`src/rtl/mul_norm_shift.sv`:
```
// Post-multiply normalizer: applies the leading-one position to a product mantissa over a 2-stage valid/ready pipeline.
// Define MUL_NORM_DENORM_EN for gradual underflow; left undefined, underflowing results are flushed to zero.
module mul_norm_shift #(
  parameter int MANT_W = 24,
  parameter int EXP_W  = 8,
  parameter int CNT_W  = 5
) (
  input  logic              i_clk,
  input  logic              i_rst_n,
  input  logic              i_valid,
  output logic              o_ready,
  input  logic              i_sign,
  input  logic [EXP_W-1:0]  i_exp,
  input  logic [MANT_W-1:0] i_mant,
  input  logic [CNT_W-1:0]  i_pos_one,
  input  logic              i_zero_flag,
  output logic              o_valid,
  input  logic              i_ready,
  output logic              o_sign,
  output logic [EXP_W-1:0]  o_exp,
  output logic [MANT_W-1:0] o_mant,
  output logic              o_zero,
  output logic              o_underflow
);

  localparam logic [EXP_W-1:0]  EXP_ZERO  = {EXP_W{1'b0}};
  localparam logic [MANT_W-1:0] MANT_ZERO = {MANT_W{1'b0}};
  localparam logic [CNT_W-1:0]  CNT_ZERO  = {CNT_W{1'b0}};
`ifdef MUL_NORM_DENORM_EN
  localparam logic [EXP_W-1:0]  EXP_ONE   = {{(EXP_W-1){1'b0}}, 1'b1};
`endif

  logic              dec_zero_case;
  logic [CNT_W-1:0]  dec_sh;
  logic [EXP_W-1:0]  dec_exp;
  logic [MANT_W-1:0] dec_mant;
  logic              dec_zero;
  logic              dec_uf;

  logic              s1_valid_q, s1_valid_d;
  logic              s1_sign_q, s1_sign_d;
  logic [MANT_W-1:0] s1_mant_q, s1_mant_d;
  logic [CNT_W-1:0]  s1_sh_q, s1_sh_d;
  logic [EXP_W-1:0]  s1_exp_q, s1_exp_d;
  logic              s1_zero_q, s1_zero_d;
  logic              s1_uf_q, s1_uf_d;

  logic              o_valid_q, o_valid_d;
  logic              o_sign_q, o_sign_d;
  logic [EXP_W-1:0]  o_exp_q, o_exp_d;
  logic [MANT_W-1:0] o_mant_q, o_mant_d;
  logic              o_zero_q, o_zero_d;
  logic              o_uf_q, o_uf_d;

  logic s2_en;
  logic s1_en;
  logic accept;
  logic s2_load;

  // A stage advances when it is empty or the stage after it is advancing.
  assign s2_en   = ~o_valid_q | i_ready;
  assign s1_en   = ~s1_valid_q | s2_en;
  assign o_ready = s1_en;
  assign accept  = i_valid & s1_en;
  assign s2_load = s2_en & s1_valid_q;

  // Classify the incoming beat and pick the effective shift and exponent.
  always_comb begin
    dec_zero_case = i_zero_flag | (int'(i_pos_one) >= MANT_W);
    dec_sh   = CNT_ZERO;
    dec_exp  = EXP_ZERO;
    dec_mant = i_mant;
    dec_zero = 1'b0;
    dec_uf   = 1'b0;
    if (dec_zero_case) begin
      dec_zero = 1'b1;
    end else if (i_exp == EXP_ZERO) begin
      dec_uf = 1'b1;
`ifndef MUL_NORM_DENORM_EN
      dec_mant = MANT_ZERO;
      dec_zero = 1'b1;
`endif
    end else if (int'(i_exp) > int'(i_pos_one)) begin
      dec_sh  = i_pos_one;
      dec_exp = i_exp - EXP_W'(i_pos_one);
    end else begin
      // 1 <= i_exp <= i_pos_one < MANT_W, so i_exp-1 always fits the shift count.
      dec_uf = 1'b1;
`ifdef MUL_NORM_DENORM_EN
      dec_sh = CNT_W'(i_exp - EXP_ONE);
`else
      dec_mant = MANT_ZERO;
      dec_zero = 1'b1;
`endif
    end
  end

  // Stage 1 next state: capture an accepted beat, drain when stage 2 takes it.
  always_comb begin
    s1_valid_d = s1_valid_q;
    s1_sign_d  = s1_sign_q;
    s1_mant_d  = s1_mant_q;
    s1_sh_d    = s1_sh_q;
    s1_exp_d   = s1_exp_q;
    s1_zero_d  = s1_zero_q;
    s1_uf_d    = s1_uf_q;
    if (s1_en) begin
      s1_valid_d = i_valid;
    end else begin
      s1_valid_d = s1_valid_q;
    end
    if (accept) begin
      s1_sign_d = i_sign;
      s1_mant_d = dec_mant;
      s1_sh_d   = dec_sh;
      s1_exp_d  = dec_exp;
      s1_zero_d = dec_zero;
      s1_uf_d   = dec_uf;
    end else begin
      s1_sign_d = s1_sign_q;
      s1_mant_d = s1_mant_q;
    end
  end

  // Stage 2 next state: apply the shift and present the result.
  always_comb begin
    o_valid_d = o_valid_q;
    o_sign_d  = o_sign_q;
    o_exp_d   = o_exp_q;
    o_mant_d  = o_mant_q;
    o_zero_d  = o_zero_q;
    o_uf_d    = o_uf_q;
    if (s2_en) begin
      o_valid_d = s1_valid_q;
    end else begin
      o_valid_d = o_valid_q;
    end
    if (s2_load) begin
      o_sign_d = s1_sign_q;
      o_exp_d  = s1_exp_q;
      o_mant_d = s1_mant_q << s1_sh_q;
      o_zero_d = s1_zero_q;
      o_uf_d   = s1_uf_q;
    end else begin
      o_sign_d = o_sign_q;
      o_mant_d = o_mant_q;
    end
  end

  // Pipeline registers; reset discards any in-flight beats.
  always_ff @(posedge i_clk or negedge i_rst_n) begin
    if (!i_rst_n) begin
      s1_valid_q <= 1'b0;
      s1_sign_q  <= 1'b0;
      s1_mant_q  <= MANT_ZERO;
      s1_sh_q    <= CNT_ZERO;
      s1_exp_q   <= EXP_ZERO;
      s1_zero_q  <= 1'b0;
      s1_uf_q    <= 1'b0;
      o_valid_q  <= 1'b0;
      o_sign_q   <= 1'b0;
      o_exp_q    <= EXP_ZERO;
      o_mant_q   <= MANT_ZERO;
      o_zero_q   <= 1'b0;
      o_uf_q     <= 1'b0;
    end else begin
      s1_valid_q <= s1_valid_d;
      s1_sign_q  <= s1_sign_d;
      s1_mant_q  <= s1_mant_d;
      s1_sh_q    <= s1_sh_d;
      s1_exp_q   <= s1_exp_d;
      s1_zero_q  <= s1_zero_d;
      s1_uf_q    <= s1_uf_d;
      o_valid_q  <= o_valid_d;
      o_sign_q   <= o_sign_d;
      o_exp_q    <= o_exp_d;
      o_mant_q   <= o_mant_d;
      o_zero_q   <= o_zero_d;
      o_uf_q     <= o_uf_d;
    end
  end

  assign o_valid     = o_valid_q;
  assign o_sign      = o_sign_q;
  assign o_exp       = o_exp_q;
  assign o_mant      = o_mant_q;
  assign o_zero      = o_zero_q;
  assign o_underflow = o_uf_q;

endmodule
```
`config.mk`:
```
export PLATFORM = ihp-sg13g2
export DESIGN_NAME = mul_norm_shift
export DESIGN_NICKNAME = d
export VERILOG_FILES = /design/src/rtl/mul_norm_shift.sv
export SDC_FILE = /design/constraint.sdc
export NUM_CORES = 1
export LEC_CHECK = 0
export ABC_AREA = 1
export ABC_CLOCK_PERIOD_IN_PS = 3200
export BUFFER_PORTS_ARGS = -buffer_cell sg13g2_buf_2
export CAP_MARGIN = 20
export CORE_ASPECT_RATIO = 1.4
export CORE_UTILIZATION = 45
export CTS_CLUSTER_DIAMETER = 40
export CTS_CLUSTER_SIZE = 7
export DETAILED_ROUTE_END_ITERATION = 6
export PLACE_DENSITY = 0.67
export SLEW_MARGIN = 30
export SYNTH_ARGS = -nofsm -noshare
export SYNTH_HDL_FRONTEND = slang
export SYNTH_SLANG_ARGS = --single-unit
```
`constraint.sdc`:
```
create_clock -name i_clk -period 3.2 [get_ports i_clk]
set_clock_uncertainty 0.15 [all_clocks]
set_input_delay 0.64 -clock i_clk [delete_from_list [all_inputs] [get_ports i_clk]]
set_output_delay 0.64 -clock i_clk [all_outputs]
set_load 0.1 [all_outputs]
```
`ihp-sg13g2_excerpts/config.mk`:
```
# Excerpt of ihp-sg13g2/config.mk
# A value set with ?= is a default, which the design's own settings replace.
export DONT_USE_CELLS += \
sg13g2_lgcp_1 \
sg13g2_sighold \
sg13g2_slgcp_1 \
sg13g2_dfrbp_2
export IO_PLACER_V ?= Metal2
export IO_PLACER_H ?= Metal3
export MIN_ROUTING_LAYER    ?= Metal2
export MAX_ROUTING_LAYER    ?= Metal5
```
`ihp-sg13g2_excerpts/tech.lef`:
```
# Excerpt of ihp-sg13g2/lef/sg13g2_tech.lef
LAYER Metal1
  TYPE ROUTING ;
  DIRECTION HORIZONTAL ;
  PITCH 0.42 ;
  WIDTH 0.16 ;
END Metal1
LAYER Metal2
  TYPE ROUTING ;
  DIRECTION VERTICAL ;
  PITCH 0.48 ;
  WIDTH 0.20 ;
END Metal2
LAYER Metal3
  TYPE ROUTING ;
  DIRECTION HORIZONTAL ;
  PITCH 0.42 ;
  WIDTH 0.20 ;
END Metal3
LAYER Metal4
  TYPE ROUTING ;
  DIRECTION VERTICAL ;
  PITCH 0.48 ;
  WIDTH 0.20 ;
END Metal4
LAYER Metal5
  TYPE ROUTING ;
  DIRECTION HORIZONTAL ;
  PITCH 0.42 ;
  WIDTH 0.20 ;
END Metal5
# Excerpt of ihp-sg13g2/lef/sg13g2_stdcell.lef
SITE CoreSite
  CLASS CORE ;
  SIZE 0.48 BY 3.78 ;
END CoreSite
```
`ihp-sg13g2_excerpts/setRC.tcl`:
```
# Excerpt of ihp-sg13g2/setRC.tcl
# kohm/um and pF/um, for estimates until the routed wires are extracted.
set_layer_rc -layer Metal2 -resistance 2.53519E-03 -capacitance 1.69121E-04
set_layer_rc -layer Metal3 -resistance 1.54329E-03 -capacitance 1.82832E-04
set_layer_rc -layer Metal4 -resistance 6.31424E-04 -capacitance 1.66454E-04
set_layer_rc -layer Metal5 -resistance 6.84051E-04 -capacitance 8.57431E-05
set_wire_rc -signal -resistance 2.07259E-03 -capacitance 1.73072E-04
set_wire_rc -clock -resistance 2.48603E-03 -capacitance 1.44812E-04
```
`ihp-sg13g2_excerpts/cells.lib`:
```
/* An excerpt, not the whole library; the values are those that the flow read. It holds, for a
   selection of cell families, the type with the most instances after synthesis of the first run. It
   also covers part of the worst setup path after synthesis of the first run. Some of that path's
   arcs have their delay table, with only the index points near the path's slews and loads. Further
   tables are examples, with their first few index points only. Other cells, attributes and tables
   are omitted. */
/* ihp-sg13g2/lib/sg13g2_stdcell_typ_1p20V_25C.lib */
library (sg13g2_stdcell_typ_1p20V_25C) {
  delay_model : table_lookup;
  capacitive_load_unit (1,pf);
  leakage_power_unit : "1pW";
  time_unit : "1ns";
  voltage_unit : "1V";
  nom_temperature : 25;
  nom_voltage : 1.2;
  operating_conditions (sg13g2_stdcell_typ_1p20V_25C) {
    process : 1;
    temperature : 25;
    voltage : 1.2;
  }
  power_lut_template (POWER_7x7ds1) {
    variable_1 : input_transition_time;
    variable_2 : total_output_net_capacitance;
  }
  lu_table_template (TIMING_DELAY_7x7ds1) {
    variable_1 : input_net_transition;
    variable_2 : total_output_net_capacitance;
  }
  power_lut_template (passive_POWER_7x1ds1) {
    variable_1 : input_transition_time;
  }
  cell (sg13g2_dfrbpq_1) {
    area : 48.9888;
    cell_leakage_power : 510.516;
    pin (Q) {
      direction : "output";
      function : "IQ";
    }
    pin (CLK) {
      direction : "input";
      capacitance : 0.00276968;
      rise_capacitance : 0.00296935;
      fall_capacitance : 0.00253673;
      internal_power () {
        rise_power (passive_POWER_7x1ds1) {
          index_1 ("0.0186, 0.0966, 0.174");
          values ( \
            "0.0110468, 0.0106605, 0.0106869" \
          );
        }
      }
    }
    pin (D) {
      direction : "input";
      capacitance : 0.00141962;
      rise_capacitance : 0.00140953;
      fall_capacitance : 0.00142972;
    }
    pin (RESET_B) {
      direction : "input";
      capacitance : 0.00508666;
      rise_capacitance : 0.00509659;
      fall_capacitance : 0.00507838;
    }
    ff (IQ,IQN) {
      clear : "RESET_B'";
      clocked_on : "CLK";
      next_state : "D";
    }
  }
  cell (sg13g2_inv_1) {
    area : 5.4432;
    cell_leakage_power : 63.0032;
    pin (Y) {
      direction : "output";
      function : "!(A)";
      timing () {
        related_pin : "A";
        timing_sense : negative_unate;
        timing_type : combinational;
        cell_fall (TIMING_DELAY_7x7ds1) {
          index_1 ("0.0186, 0.0966");
          index_2 ("0.039, 0.0648, 0.108");
          values ( \
            "0.106608, 0.163526, 0.258838", \
            "0.155482, 0.21366, 0.309006" \
          );
        }
      }
    }
    pin (A) {
      direction : "input";
      capacitance : 0.00286745;
      rise_capacitance : 0.0029192;
      fall_capacitance : 0.00281571;
    }
  }
  cell (sg13g2_nand2_1) {
    area : 7.2576;
    cell_leakage_power : 81.2456;
    pin (Y) {
      direction : "output";
      function : "!(A*B)";
      internal_power () {
        related_pin : "B";
        rise_power (POWER_7x7ds1) {
          index_1 ("0.0186, 0.0966, 0.174");
          index_2 ("0.001, 0.0234, 0.039");
          values ( \
            "0.00191815, 0.00206323, 0.00203896", \
            "0.00176814, 0.00192937, 0.00193448", \
            "0.00188254, 0.00186873, 0.00190522" \
          );
        }
      }
    }
    pin (A) {
      direction : "input";
      capacitance : 0.00288593;
      rise_capacitance : 0.00292764;
      fall_capacitance : 0.00284422;
    }
    pin (B) {
      direction : "input";
      capacitance : 0.00297812;
      rise_capacitance : 0.00309603;
      fall_capacitance : 0.0028602;
    }
  }
  cell (sg13g2_nand2b_1) {
    area : 9.072;
    pin (Y) {
      direction : "output";
      function : "!(!A_N*B)";
      timing () {
        related_pin : "A_N";
        timing_sense : positive_unate;
        timing_type : combinational;
        cell_fall (TIMING_DELAY_7x7ds1) {
          index_1 ("0.0186, 0.0966");
          index_2 ("0.001, 0.0234, 0.039");
          values ( \
            "0.0626503, 0.158686, 0.222765", \
            "0.0948581, 0.191487, 0.25572" \
          );
        }
      }
    }
    pin (A_N) {
      direction : "input";
      capacitance : 0.00224218;
      rise_capacitance : 0.0022721;
      fall_capacitance : 0.00221226;
    }
    pin (B) {
      direction : "input";
      capacitance : 0.00302537;
      rise_capacitance : 0.00314371;
      fall_capacitance : 0.00290704;
    }
  }
  cell (sg13g2_nor2_1) {
    area : 7.2576;
    pin (Y) {
      direction : "output";
      function : "!(A+B)";
      timing () {
        related_pin : "B";
        timing_sense : negative_unate;
        timing_type : combinational;
        cell_rise (TIMING_DELAY_7x7ds1) {
          index_1 ("0.0966, 0.174");
          index_2 ("0.001, 0.0234, 0.039");
          values ( \
            "0.0583183, 0.203188, 0.293381", \
            "0.0706742, 0.236449, 0.327929" \
          );
        }
      }
    }
    pin (A) {
      direction : "input";
      capacitance : 0.00304068;
      rise_capacitance : 0.00301218;
      fall_capacitance : 0.00306918;
    }
    pin (B) {
      direction : "input";
      capacitance : 0.00291906;
      rise_capacitance : 0.00299277;
      fall_capacitance : 0.00284534;
    }
  }
  cell (sg13g2_o21ai_1) {
    area : 9.072;
    cell_leakage_power : 126.64;
    pin (Y) {
      direction : "output";
      function : "!((A1+A2)*B1)";
    }
    pin (A1) {
      direction : "input";
      capacitance : 0.00337155;
      rise_capacitance : 0.00346418;
      fall_capacitance : 0.00327892;
    }
    pin (A2) {
      direction : "input";
      capacitance : 0.0033406;
      rise_capacitance : 0.00352754;
      fall_capacitance : 0.00315366;
    }
    pin (B1) {
      direction : "input";
      capacitance : 0.00320963;
      rise_capacitance : 0.00329962;
      fall_capacitance : 0.00311964;
    }
  }
}
```
## Cells and area after synthesis of the first run, for the excerpt's cell types

Instances and area:

| library cell | number | area of all instances (um^2) |
|---|---|---|
| nand2_1 | 184 | 1335.4 |
| o21ai_1 | 80 | 725.8 |
| dfrbpq_1 | 77 | 3772.1 |
| inv_1 | 56 | 304.8 |
| nor2_1 | 36 | 261.3 |
| nand2b_1 | 16 | 145.2 |
| types not in the excerpt (23) | 163 | 1654.6 |
| all cells | 612 | 8199.1 |

## Slew, load and delay along the worst setup path after synthesis of the first run

Ideal clock, no wire load.

| start of the path | value |
|---|---|
| path type | input to output |
| arrival at the input port | 0.6400 ns |

Arc by arc:

| library cell | pins | edges | slew at the input (ns) | load capacitance (pF) | cell delay (ns) | arrival at the output (ns) |
|---|---|---|---|---|---|---|
| nand2b_1 | A_N -> Y | fall -> fall | 0.0000 | 0.0085 | 0.0872 | 0.7272 |
| nor2_1 | B -> Y | fall -> rise | 0.1110 | 0.0059 | 0.0932 | 0.8205 |
| inv_1 | A -> Y | rise -> fall | 0.0826 | 0.1028 | 0.2886 | 1.1091 |

| end of the path | value |
|---|---|
| arrival | 1.1091 ns |
| data required time | 2.4100 ns |
| path slack | 1.3009 ns |

==> results of run 1 <==
how the worst max path moves through the flow:
stage	startpoint	end	slack, ns
global placement	i_pos_one[2]	s1_mant_q[1]	0.97
CTS	i_exp[1]	s1_mant_q[9]	1.22
floorplan	i_ready	o_ready	1.30
finish	i_exp[1]	s1_mant_q[9]	1.20
global route	i_exp[1]	s1_mant_q[9]	1.08
detailed placement	i_exp[1]	s1_mant_q[9]	0.92
layer usage:
layer   vias up  global-route usage [%]  wire length [um]
Metal5        -                       0                72
Metal4        6                   0.258               579
Metal3       75                    11.2              6390
Metal2     1818                    18.8              8620
Metal1     2254                       -                 -
sequential cells by signal (all words and copies together), names as in the netlist, 5 cells and up:
name	count
s1_exp_q	8
o_exp	8
s1_mant_q	24
o_mant	24
s1_sh_q	5
per-stage QoR:
| stage | std cells | utilization (%) | hold slack (ns) |
|---|---|---|---|
| floorplan | 612 | - | 0.117 |
| global placement | 716 | 51.1 | 0.130 |
| detailed placement | 716 | 51.1 | 0.131 |
| CTS | 736 | 55.4 | 0.141 |
| global route | 736 | 55.4 | 0.151 |
| finish | 736 | 55.4 | 0.138 |
synthesized netlist by cell type:
cell,number
nand2_1,184
o21ai_1,80
dfrbpq_1,77
inv_1,56
a21oi_1,38
nor2_1,36
buf_1,28
nor2b_1,28
nand3_1,21
nand2b_1,16
mux2_1,11
buf_2,6
a22oi_1,4
nand2_2,4
inv_2,3
nand4_1,3
xnor2_1,3
and2_1,2
buf_8,2
a21o_1,1
a21oi_2,1
and3_1,1
buf_16,1
buf_4,1
nor2_2,1
nor2b_2,1
nor3_1,1
nor4_1,1
xor2_1,1
report_power, final:
group,switching (mW),internal (mW)
clock network,0.305,0.749
registers,0.0642,1.53
logic,0.688,0.236
total,1.06,2.51
cells by family after synthesis:
kind of cell	Yosys count	synth area share (%)
simple gates	299	28.5
compound gates	124	13.9
buf+inv	97	8.43
flops	77	46.0
mux	11	2.43
xor+xnor	4	0.708
tightest hold or removal path, delay by kind of cell (launching register included):
kind	cells	cell delay, ns
flip-flops	1	0.17
AO/OA/AOI/OAI	1	0.05
buffers and inverters	1	0.03
area by class of cell:
cell class / instances / share of cell area [%]
multi-input combinational: 438 / 38.2
sequential: 77 / 38.6
inverter: 59 / 3.34
timing repair buffer: 142 / 12.0
clock inverter: 3 / 0.167
clock buffer: 17 / 7.67
==> impl_metrics.yaml, run 1 <==
layout:
  post-route-cell-area_sq_um: 9770
  final-seq-area_sq_um: 3770
  fill_cells: 1031
  layout_commonest_cell: "nand2_1"
  antenna_cells_inserted: 0
  design.final.nets: 778
  syn_to_final_growth_pct: 19.2
  multi_input_comb_area_sq_um: 3740
  post_route_cells_drive_above_1_share_pct: 14.4
  layout.cells.most_common_list: "nand2_1 (184), o21ai_1 (80), buf_2 (79)"
routing:
  drtPass1Iterations: 4
  number_of_vias_per_cell_after_detailed_routing: 5.64
  drt_first_iter_violations: 191
  post-route-drc-count: 0
  avgRoutedWirePerCell_um: 21.3
  antenna_violating_nets_post_route: 0
  routed_wirelength_mm: 15.7
  num_vias: 4153
clocking:
  clock_tree.htree_level_count: 4
  buffer_type_at_the_clock_tree_root: "buf_8"
  cts-buffers-inserted: 17
  cts.sink_count: 77
  max-clock-path-buffers: 2
  clkLatencyLatePin_ns: 0.29
  worst_setup_hold_path_clk_slew_ns: 0.03
  tritoncts_clock_tree: "done"
  count_of_hold_buffers_inserted_by_post_cts_repair: 0
  cts_repair_resize_count: 0
  cts.repair_timing.setup_buffer_count: 0
global_route:
  grt_start_max_net_pins: 17
  grt_first_pass_wirelength_mm: 24.6
  global_route.overflow_total: 0
  initial_antenna_violation_count: 0
  grt_usage_pct: 7.38
  first_global_vias: 4141
setup_path:
  worst-endpoint-required_ns: 3.22
  critical_path_arrival_ns: 2.02
  total_buffers_and_inverters_traversed_by_the_critical_path: 4
  reg2reg_depth: 13
  critPathSlowestCell: "buf_1"
  critical-path-max-stage-delay_ns: 0.21
  startpoint_type_of_the_worst_setup_path: "input pin"
  cp_max_fo: 8
  rrSetupSlack_ns: 1.53
  worstSetupEndpointType: "flip-flop"
  crit_path_cell_trace: "buf_2, inv_2, nand2_2, a21oi_2, nor2b_1, nor2b_2, nand2_2, nand3_1, nand3_1, nand2_2, nand3_1, buf_1, buf_1, nand2_1, nand2_1"
  timing.rr.start: "s1_sh_q[0]"
  timing.critical_path.depth: 15
  r2r_end: "o_mant[23]"
  path_class: "input pin to flip-flop"
  cpLargestDelayFamily: "simple AND/OR/NAND/NOR gates"
min_path:
  hold-path-cell-count: 2
  timing.hold.worst.class: "flip-flop to flip-flop"
  worst_min_path_start: "o_mant[20]"
  whs_endpoint: "o_mant[20]"
synthesis:
  synth_cell_types: 29
  leading_cell_types_by_total_area_after_synthesis: "dfrbpq_1 (46%), nand2_1 (16%), o21ai_1 (8.9%), a21oi_1 (4.2%), inv_1 (3.7%)"
  post-synth-top-area-fraction_pct: 46.0
  mappedNetlistNets: 655
  ys.warnings.count: 1
  synthesis.instances: 612
  synthesis.area_per_instance_sq_um: 13.4
  synth_area_sq_um: 8200
  yosysTopAreaCell: "dfrbpq_1"
  synth_seq_cells: 77
  ys_seq_area_share_pct: 46.0
placement:
  post-dp-hpwl_mm: 12.7
  dp_area_sq_um: 9010
  post-place-ws_ns: 0.919
  port_buffers: 79
  gp_congestion: 0.527
timing:
  timing.final.crit_period_ns: 2.00
  worst_pin_slew_ns: 0.249
  layout_worst_path_cycle_share_pct: 62.5
  clock.fmax_mhz: 500
  max-slew-margin-rel_pct: 90.1
  number_of_max_fanout_violations_in_the_final_report: 1
  hold_viol: 0
  setup-violations-final: 0
  slew_viol_final: 0
  fin_ws_ns: 1.20
  fin_tns_setup_ns: 0
  grt_setup_unrepaired: "false"
outcome:
  failed_checks: "max-fanout violations"
  status: "complete, but fails checks"
floorplan:
  die_area_sq_um: 29000
  nWellTaps: 0
  core_area_sq_um: 17600
  dieWidth_um: 149
  die_h_um: 195
  num_rows: 41
  io_pins: 80
  initial_utilization_pct: 46.5
job:
  number_of_max_cap_violations: 0
power_and_ir_drop:
  finalPower_mw: 3.57
  p_leak_nw: 543
  vdd.ir_drop.worst_uv: 9160
  powerDensity_nw_per_um2: 365
No activity file was read; power rests on OpenSTA's default activity.
==> inputs of run 2 (changes only) <==
--- a/config.mk
+++ b/config.mk
@@ -6,7 +6,7 @@
 export NUM_CORES = 1
 export LEC_CHECK = 0
 export ABC_AREA = 1
-export ABC_CLOCK_PERIOD_IN_PS = 3200
+export ABC_CLOCK_PERIOD_IN_PS = 1700
 export BUFFER_PORTS_ARGS = -buffer_cell sg13g2_buf_2
 export CAP_MARGIN = 20
 export CORE_ASPECT_RATIO = 1.4
@@ -14,7 +14,7 @@
 export CTS_CLUSTER_DIAMETER = 40
 export CTS_CLUSTER_SIZE = 7
 export DETAILED_ROUTE_END_ITERATION = 6
-export PLACE_DENSITY = 0.67
+export PLACE_DENSITY = 0.69
 export SLEW_MARGIN = 30
 export SYNTH_ARGS = -nofsm -noshare
 export SYNTH_HDL_FRONTEND = slang
==> constraint.sdc (replaced) <==
create_clock -name i_clk -period 1.7 [get_ports i_clk]
set_clock_uncertainty 0.15 [all_clocks]
set_input_delay 0.34 -clock i_clk [delete_from_list [all_inputs] [get_ports i_clk]]
set_output_delay 0.34 -clock i_clk [all_outputs]
set_load 0.1 [all_outputs]
==> run 2 against run 1 <==
  * The flow still finishes with violations (max-fanout violations)
  * Non-clock buffer count increased by 14
  * Worst setup slack got worse by 1.0 ns
  * Global-route usage up 0.27 points
  * Critical path depth is 5 lower
  * Cell area increased by 1.9%
  * Flip-flop and latch count did not move
  * Clock power is 88% higher
  * Utilization is 1.1 points higher
  * Critical endpoint is now o_mant[20]
  * Largest cell class unchanged
==> impl_metrics.yaml, run 2 (synthesized netlist as in run 1, its figures left out) <==
outcome:
  status: "complete, but fails checks"
  failed_checks: "max-fanout violations"
routing:
  drt_first_iter_violations: 256
  drtPass1Iterations: 4
  dr.max_layer_used: "Metal4"
  metal4_length_um: 386
  post-route-drc-count: 0
  avgRoutedWirePerCell_um: 21.3
  num_vias: 4226
  number_of_vias_per_cell_after_detailed_routing: 5.63
  routed_wirelength_mm: 16.0
  metal2Wirelength_mm: 9.14
  metal3_wirelength_mm: 6.49
  antenna_violating_nets_post_route: 0
layout:
  antenna_cells_inserted: 0
  finish.utilization_pct: 56.5
  layoutNonFillerInstCount: 750
  syn_to_final_growth_pct: 21.5
  layout_commonest_cell: "nand2_1"
  design.final.nets: 792
  layout.cells.most_common_list: "nand2_1 (184), buf_2 (92), o21ai_1 (80)"
  post_route_cells_drive_above_1_share_pct: 16.7
  post-route-cell-area_sq_um: 9960
placement:
  post-place-ws_ns: 0.0229
  place.detailed.instances: 729
  post-dp-hpwl_mm: 12.8
  port_buffers: 79
  gp_congestion: 0.553
  dp_area_sq_um: 9190
clocking:
  clock_tree.htree_level_count: 4
  buffer_type_at_the_clock_tree_root: "buf_8"
  cts.sink_count: 77
  tritoncts_clock_tree: "done"
  clkLatencyLatePin_ns: 0.30
  cts-buffers-inserted: 17
  max-clock-path-buffers: 2
  worst_setup_hold_path_clk_slew_ns: 0.03
power_and_ir_drop:
  finalPower_mw: 6.76
  p_leak_nw: 531
  powerDensity_nw_per_um2: 678
  vdd.ir_drop.worst_uv: 34000
setup_path:
  cp_max_fo: 8
  worstSetupEndpointType: "flip-flop"
  path_class: "flip-flop to flip-flop"
  critical_path_arrival_ns: 1.52
  critical-path-max-stage-delay_ns: 0.23
  total_buffers_and_inverters_traversed_by_the_critical_path: 2
  worst-endpoint-required_ns: 1.72
  critPathSlowestCell: "dfrbpq_2"
  startpoint_type_of_the_worst_setup_path: "flip-flop"
  crit_path_cell_trace: "inv_2, buf_1, o21ai_1, nand2_1, and2_1, nand2_1, o21ai_1, mux2_1, a21oi_1, a21oi_1"
  cpLargestDelayFamily: "compound AO/OA/AOI/OAI gates"
global_route:
  grt_first_pass_wirelength_mm: 25.8
  initial_antenna_violation_count: 0
  global_route.overflow_total: 0
  grt_usage_pct: 7.65
  grt_start_max_net_pins: 17
  first_global_vias: 4266
timing:
  max-slew-margin-rel_pct: 90.4
  number_of_max_fanout_violations_in_the_final_report: 1
  layout_worst_path_cycle_share_pct: 88.7
  hold_viol: 0
  slew_viol_final: 0
  clock.fmax_mhz: 663
  worst_pin_slew_ns: 0.240
  timing.hold.ws_ns: 0.0757
  fin_ws_ns: 0.192
  grt_setup_unrepaired: "false"
  timing.final.crit_period_ns: 1.51
  setup-violations-final: 0
  fin_tns_setup_ns: 0
floorplan:
  nWellTaps: 0
  io_pins: 80
  num_rows: 41
  core_area_sq_um: 17600
  die_h_um: 195
  dieWidth_um: 149
  die_area_sq_um: 29000
  initial_utilization_pct: 46.5
min_path:
  timing.hold.worst.class: "input pin to flip-flop"
job:
  number_of_max_cap_violations: 0
==> run 2: metal layers <==
metal	vias to the layer above	GRT usage (%)
Metal1	2286	-
Metal5	-	0
Metal3	79	11.2
Metal4	0	0.0152
Metal2	1861	20.2
==> run 2: layout make-up <==
type                    instances  area (sq um)
inverters                      59           327
clock inverters                 3          16.3
multi-input cells             438          3740
flip-flops and latches         77          3770
fillers                      1034          7670
clock buffers                  17           749
repair buffers                156          1360
==> run 2: tightest hold or removal path, delay by kind of cell <==
kind                   cells  cell delay, ns
AO/OA/AOI/OAI              1            0.05
AND/OR/NAND/NOR            1            0.04
buffers and inverters      1            0.06
==> run 2: worst paths after layout <==
| path | start | endpoint | slack (ns) | cells past startpoint |
|---|---|---|---|---|
| worst max-delay path | s1_sh_q[0] | o_mant[20] | 0.19 | 10 |
| worst min-delay path | i_sign | s1_sign_q | 0.08 | 3 |
| worst max register to register | s1_sh_q[0] | o_mant[20] | 0.19 | 10 |
| worst min register to register | o_mant[22] | o_mant[22] | 0.13 | 2 |
| max in group asynchronous | i_rst_n | o_mant[19] | 0.80 | 3 |
| min in group asynchronous | i_rst_n | s1_mant_q[4] | 0.15 | 1 |
==> run 2: power by group <==
group,switching (mW),internal [mW]
clock network,0.580,1.41
registers,0.123,2.87
logic,1.30,0.467
total,2.01,4.75
==> run 2: what timing repair did <==
item,CTS,global route
endpoints found under the setup margin,0,3
hold buffers,0,0
setup buffers,0,1
gates resized for setup,0,1
==> inputs of run 3 (changes only) <==
--- a/config.mk
+++ b/config.mk
@@ -14,6 +14,7 @@
 export CTS_CLUSTER_DIAMETER = 40
 export CTS_CLUSTER_SIZE = 7
 export DETAILED_ROUTE_END_ITERATION = 6
+export MAX_ROUTING_LAYER = Metal4
 export PLACE_DENSITY = 0.69
 export SLEW_MARGIN = 30
 export SYNTH_ARGS = -nofsm -noshare
==> run 3 against run 2 <==
  * The run still ends with max-fanout violations unresolved
  * Utilization did not move
  * Critical path depth stayed put
  * Clock power about the same
  * Critical endpoint unchanged
  * Highest routed layer unchanged
==> impl_metrics.yaml, run 3 (synthesized netlist as in run 1, its figures left out) <==
outcome:
  status: "complete, but fails checks"
  failed_checks: "max-fanout violations"
power_and_ir_drop:
  powerDensity_nw_per_um2: 679
  internal-power_mw: 4.75
  p_leak_nw: 531
  vdd.ir_drop.worst_uv: 33900
  power.clock.fraction_pct: 29.5
  combinational_group_share_of_total_power_pct: 26.2
  power_switching_mw: 2.01
  seq_power_share_pct: 44.3
  finalPower_mw: 6.76
  sw_frac_of_total_pct: 29.7
timing:
  hold_viol: 0
  clock.fmax_mhz: 664
  number_of_max_fanout_violations_in_the_final_report: 1
  timing.final.crit_period_ns: 1.51
  timing.hold.ws_ns: 0.0710
  layout_worst_path_cycle_share_pct: 88.6
  setup-violations-final: 0
  fin_tns_setup_ns: 0
  max-slew-margin-rel_pct: 90.5
  slew_viol_final: 0
  worst_pin_slew_ns: 0.239
  fin_ws_ns: 0.193
  grt_setup_unrepaired: "false"
routing:
  antenna_violating_nets_post_route: 0
  post-route-drc-count: 0
  routed_wirelength_mm: 16.0
  number_of_vias_per_cell_after_detailed_routing: 5.65
  drtPass1Iterations: 4
  num_vias: 4240
  drt_first_iter_violations: 297
  avgRoutedWirePerCell_um: 21.3
global_route:
  grt_start_max_net_pins: 17
  first_global_vias: 4295
  grt_first_pass_wirelength_mm: 25.9
  global_route.overflow_total: 0
  grt_usage_pct: 10.5
  initial_antenna_violation_count: 0
layout:
  syn_to_final_growth_pct: 21.5
  multi_input_comb_area_sq_um: 3740
  antenna_cells_inserted: 0
  design.final.nets: 792
  layout.cells.most_common_list: "nand2_1 (184), buf_2 (92), o21ai_1 (80)"
  post-route-cell-area_sq_um: 9960
  layout_commonest_cell: "nand2_1"
  layoutNonFillerInstCount: 750
  post_route_cells_drive_above_1_share_pct: 16.7
  final-seq-area_sq_um: 3770
  fill_cells: 1034
  finish.utilization_pct: 56.5
clocking:
  count_of_hold_buffers_inserted_by_post_cts_repair: 0
  tritoncts_clock_tree: "done"
  cts-buffers-inserted: 17
  max-clock-path-buffers: 2
  buffer_type_at_the_clock_tree_root: "buf_8"
  cts.sink_count: 77
  clkLatencyLatePin_ns: 0.30
  worst_setup_hold_path_clk_slew_ns: 0.03
  clock_tree.htree_level_count: 4
placement:
  post-place-ws_ns: 0.0229
  dp_area_sq_um: 9190
  place.detailed.instances: 729
  port_buffers: 79
  post-dp-hpwl_mm: 12.8
  gp_congestion: 0.696
setup_path:
  cp_max_fo: 8
  critical_path_arrival_ns: 1.53
  path_class: "flip-flop to flip-flop"
  startpoint_type_of_the_worst_setup_path: "flip-flop"
  worst-endpoint-required_ns: 1.72
  timing.rr.start: "s1_sh_q[0]"
  critical_path.startpoint: "s1_sh_q[0]"
  critical-path-max-stage-delay_ns: 0.23
  worstSetupEndpointType: "flip-flop"
  critPathSlowestCell: "dfrbpq_2"
  crit_path_cell_trace: "inv_2, buf_1, o21ai_1, nand2_1, and2_1, nand2_1, o21ai_1, mux2_1, a21oi_1, a21oi_1"
floorplan:
  die_h_um: 195
  io_pins: 80
  initial_utilization_pct: 46.5
  nWellTaps: 0
  die_area_sq_um: 29000
  core_area_sq_um: 17600
  num_rows: 41
  dieWidth_um: 149
job:
  number_of_max_cap_violations: 0
min_path:
  timing.hold.worst.class: "input pin to flip-flop"
  worst_min_path_start: "i_sign"
run 3: path summary, 6_finish.rpt:
check / cells after the start / slack, ns / endpoint
hold / removal: 3 / 0.07 / s1_sign_q
min in group asynchronous: 1 / 0.15 / s1_mant_q[6]
setup / recovery: 10 / 0.19 / o_mant[20]
setup reg to reg: 10 / 0.19 / o_mant[20]
max in group asynchronous: 3 / 0.80 / o_mant[19]
hold reg to reg: 2 / 0.13 / o_mant[22]
run 3: what timing repair did:
item,in CTS,in global routing
setup buffers,0,1
setup endpoints to repair,0,3
resized for setup,0,1
run 3: critical path, delay by kind of cell, from the launching register on:
kind	cells	cell delay (ns)
and+or+nand+nor	3	0.24
DFF	1	0.23
buffers and inverters	2	0.21
muxes	1	0.15
AOI/OAI and AO/OA	4	0.39
run 3: area by class of cell:
class / count / area share, %
Clock buffer: 17 / 7.52
Clock inverter: 3 / 0.164
Inverter: 59 / 3.28
Multi-Input combinational cell: 438 / 37.5
Sequential cell: 77 / 37.9
Timing Repair Buffer: 156 / 13.7
run 3: per-layer routing:
| layer | wire length, um | up-vias | global-route usage (%) |
|---|---|---|---|
| Metal5 | 0 | - | - |
| Metal4 | 333 | 0 | 0.0152 |
| Metal3 | 6430 | 76 | 11.0 |
| Metal2 | 9250 | 1875 | 20.4 |
| Metal1 | - | 2289 | - |
run 3: power groups by stage:
| stage | logic, mW | registers, mW | clock network [mW] |
|---|---|---|---|
| after floorplan | 0.628 | 3.71 | 0 |
| after global placement | 1.75 | 3.01 | 0 |
| after detailed placement | 1.77 | 3.02 | 0 |
| after CTS | 1.78 | 3.00 | 2.03 |
| after global routing | 1.90 | 3.03 | 2.09 |
| final | 1.77 | 3.00 | 1.99 |
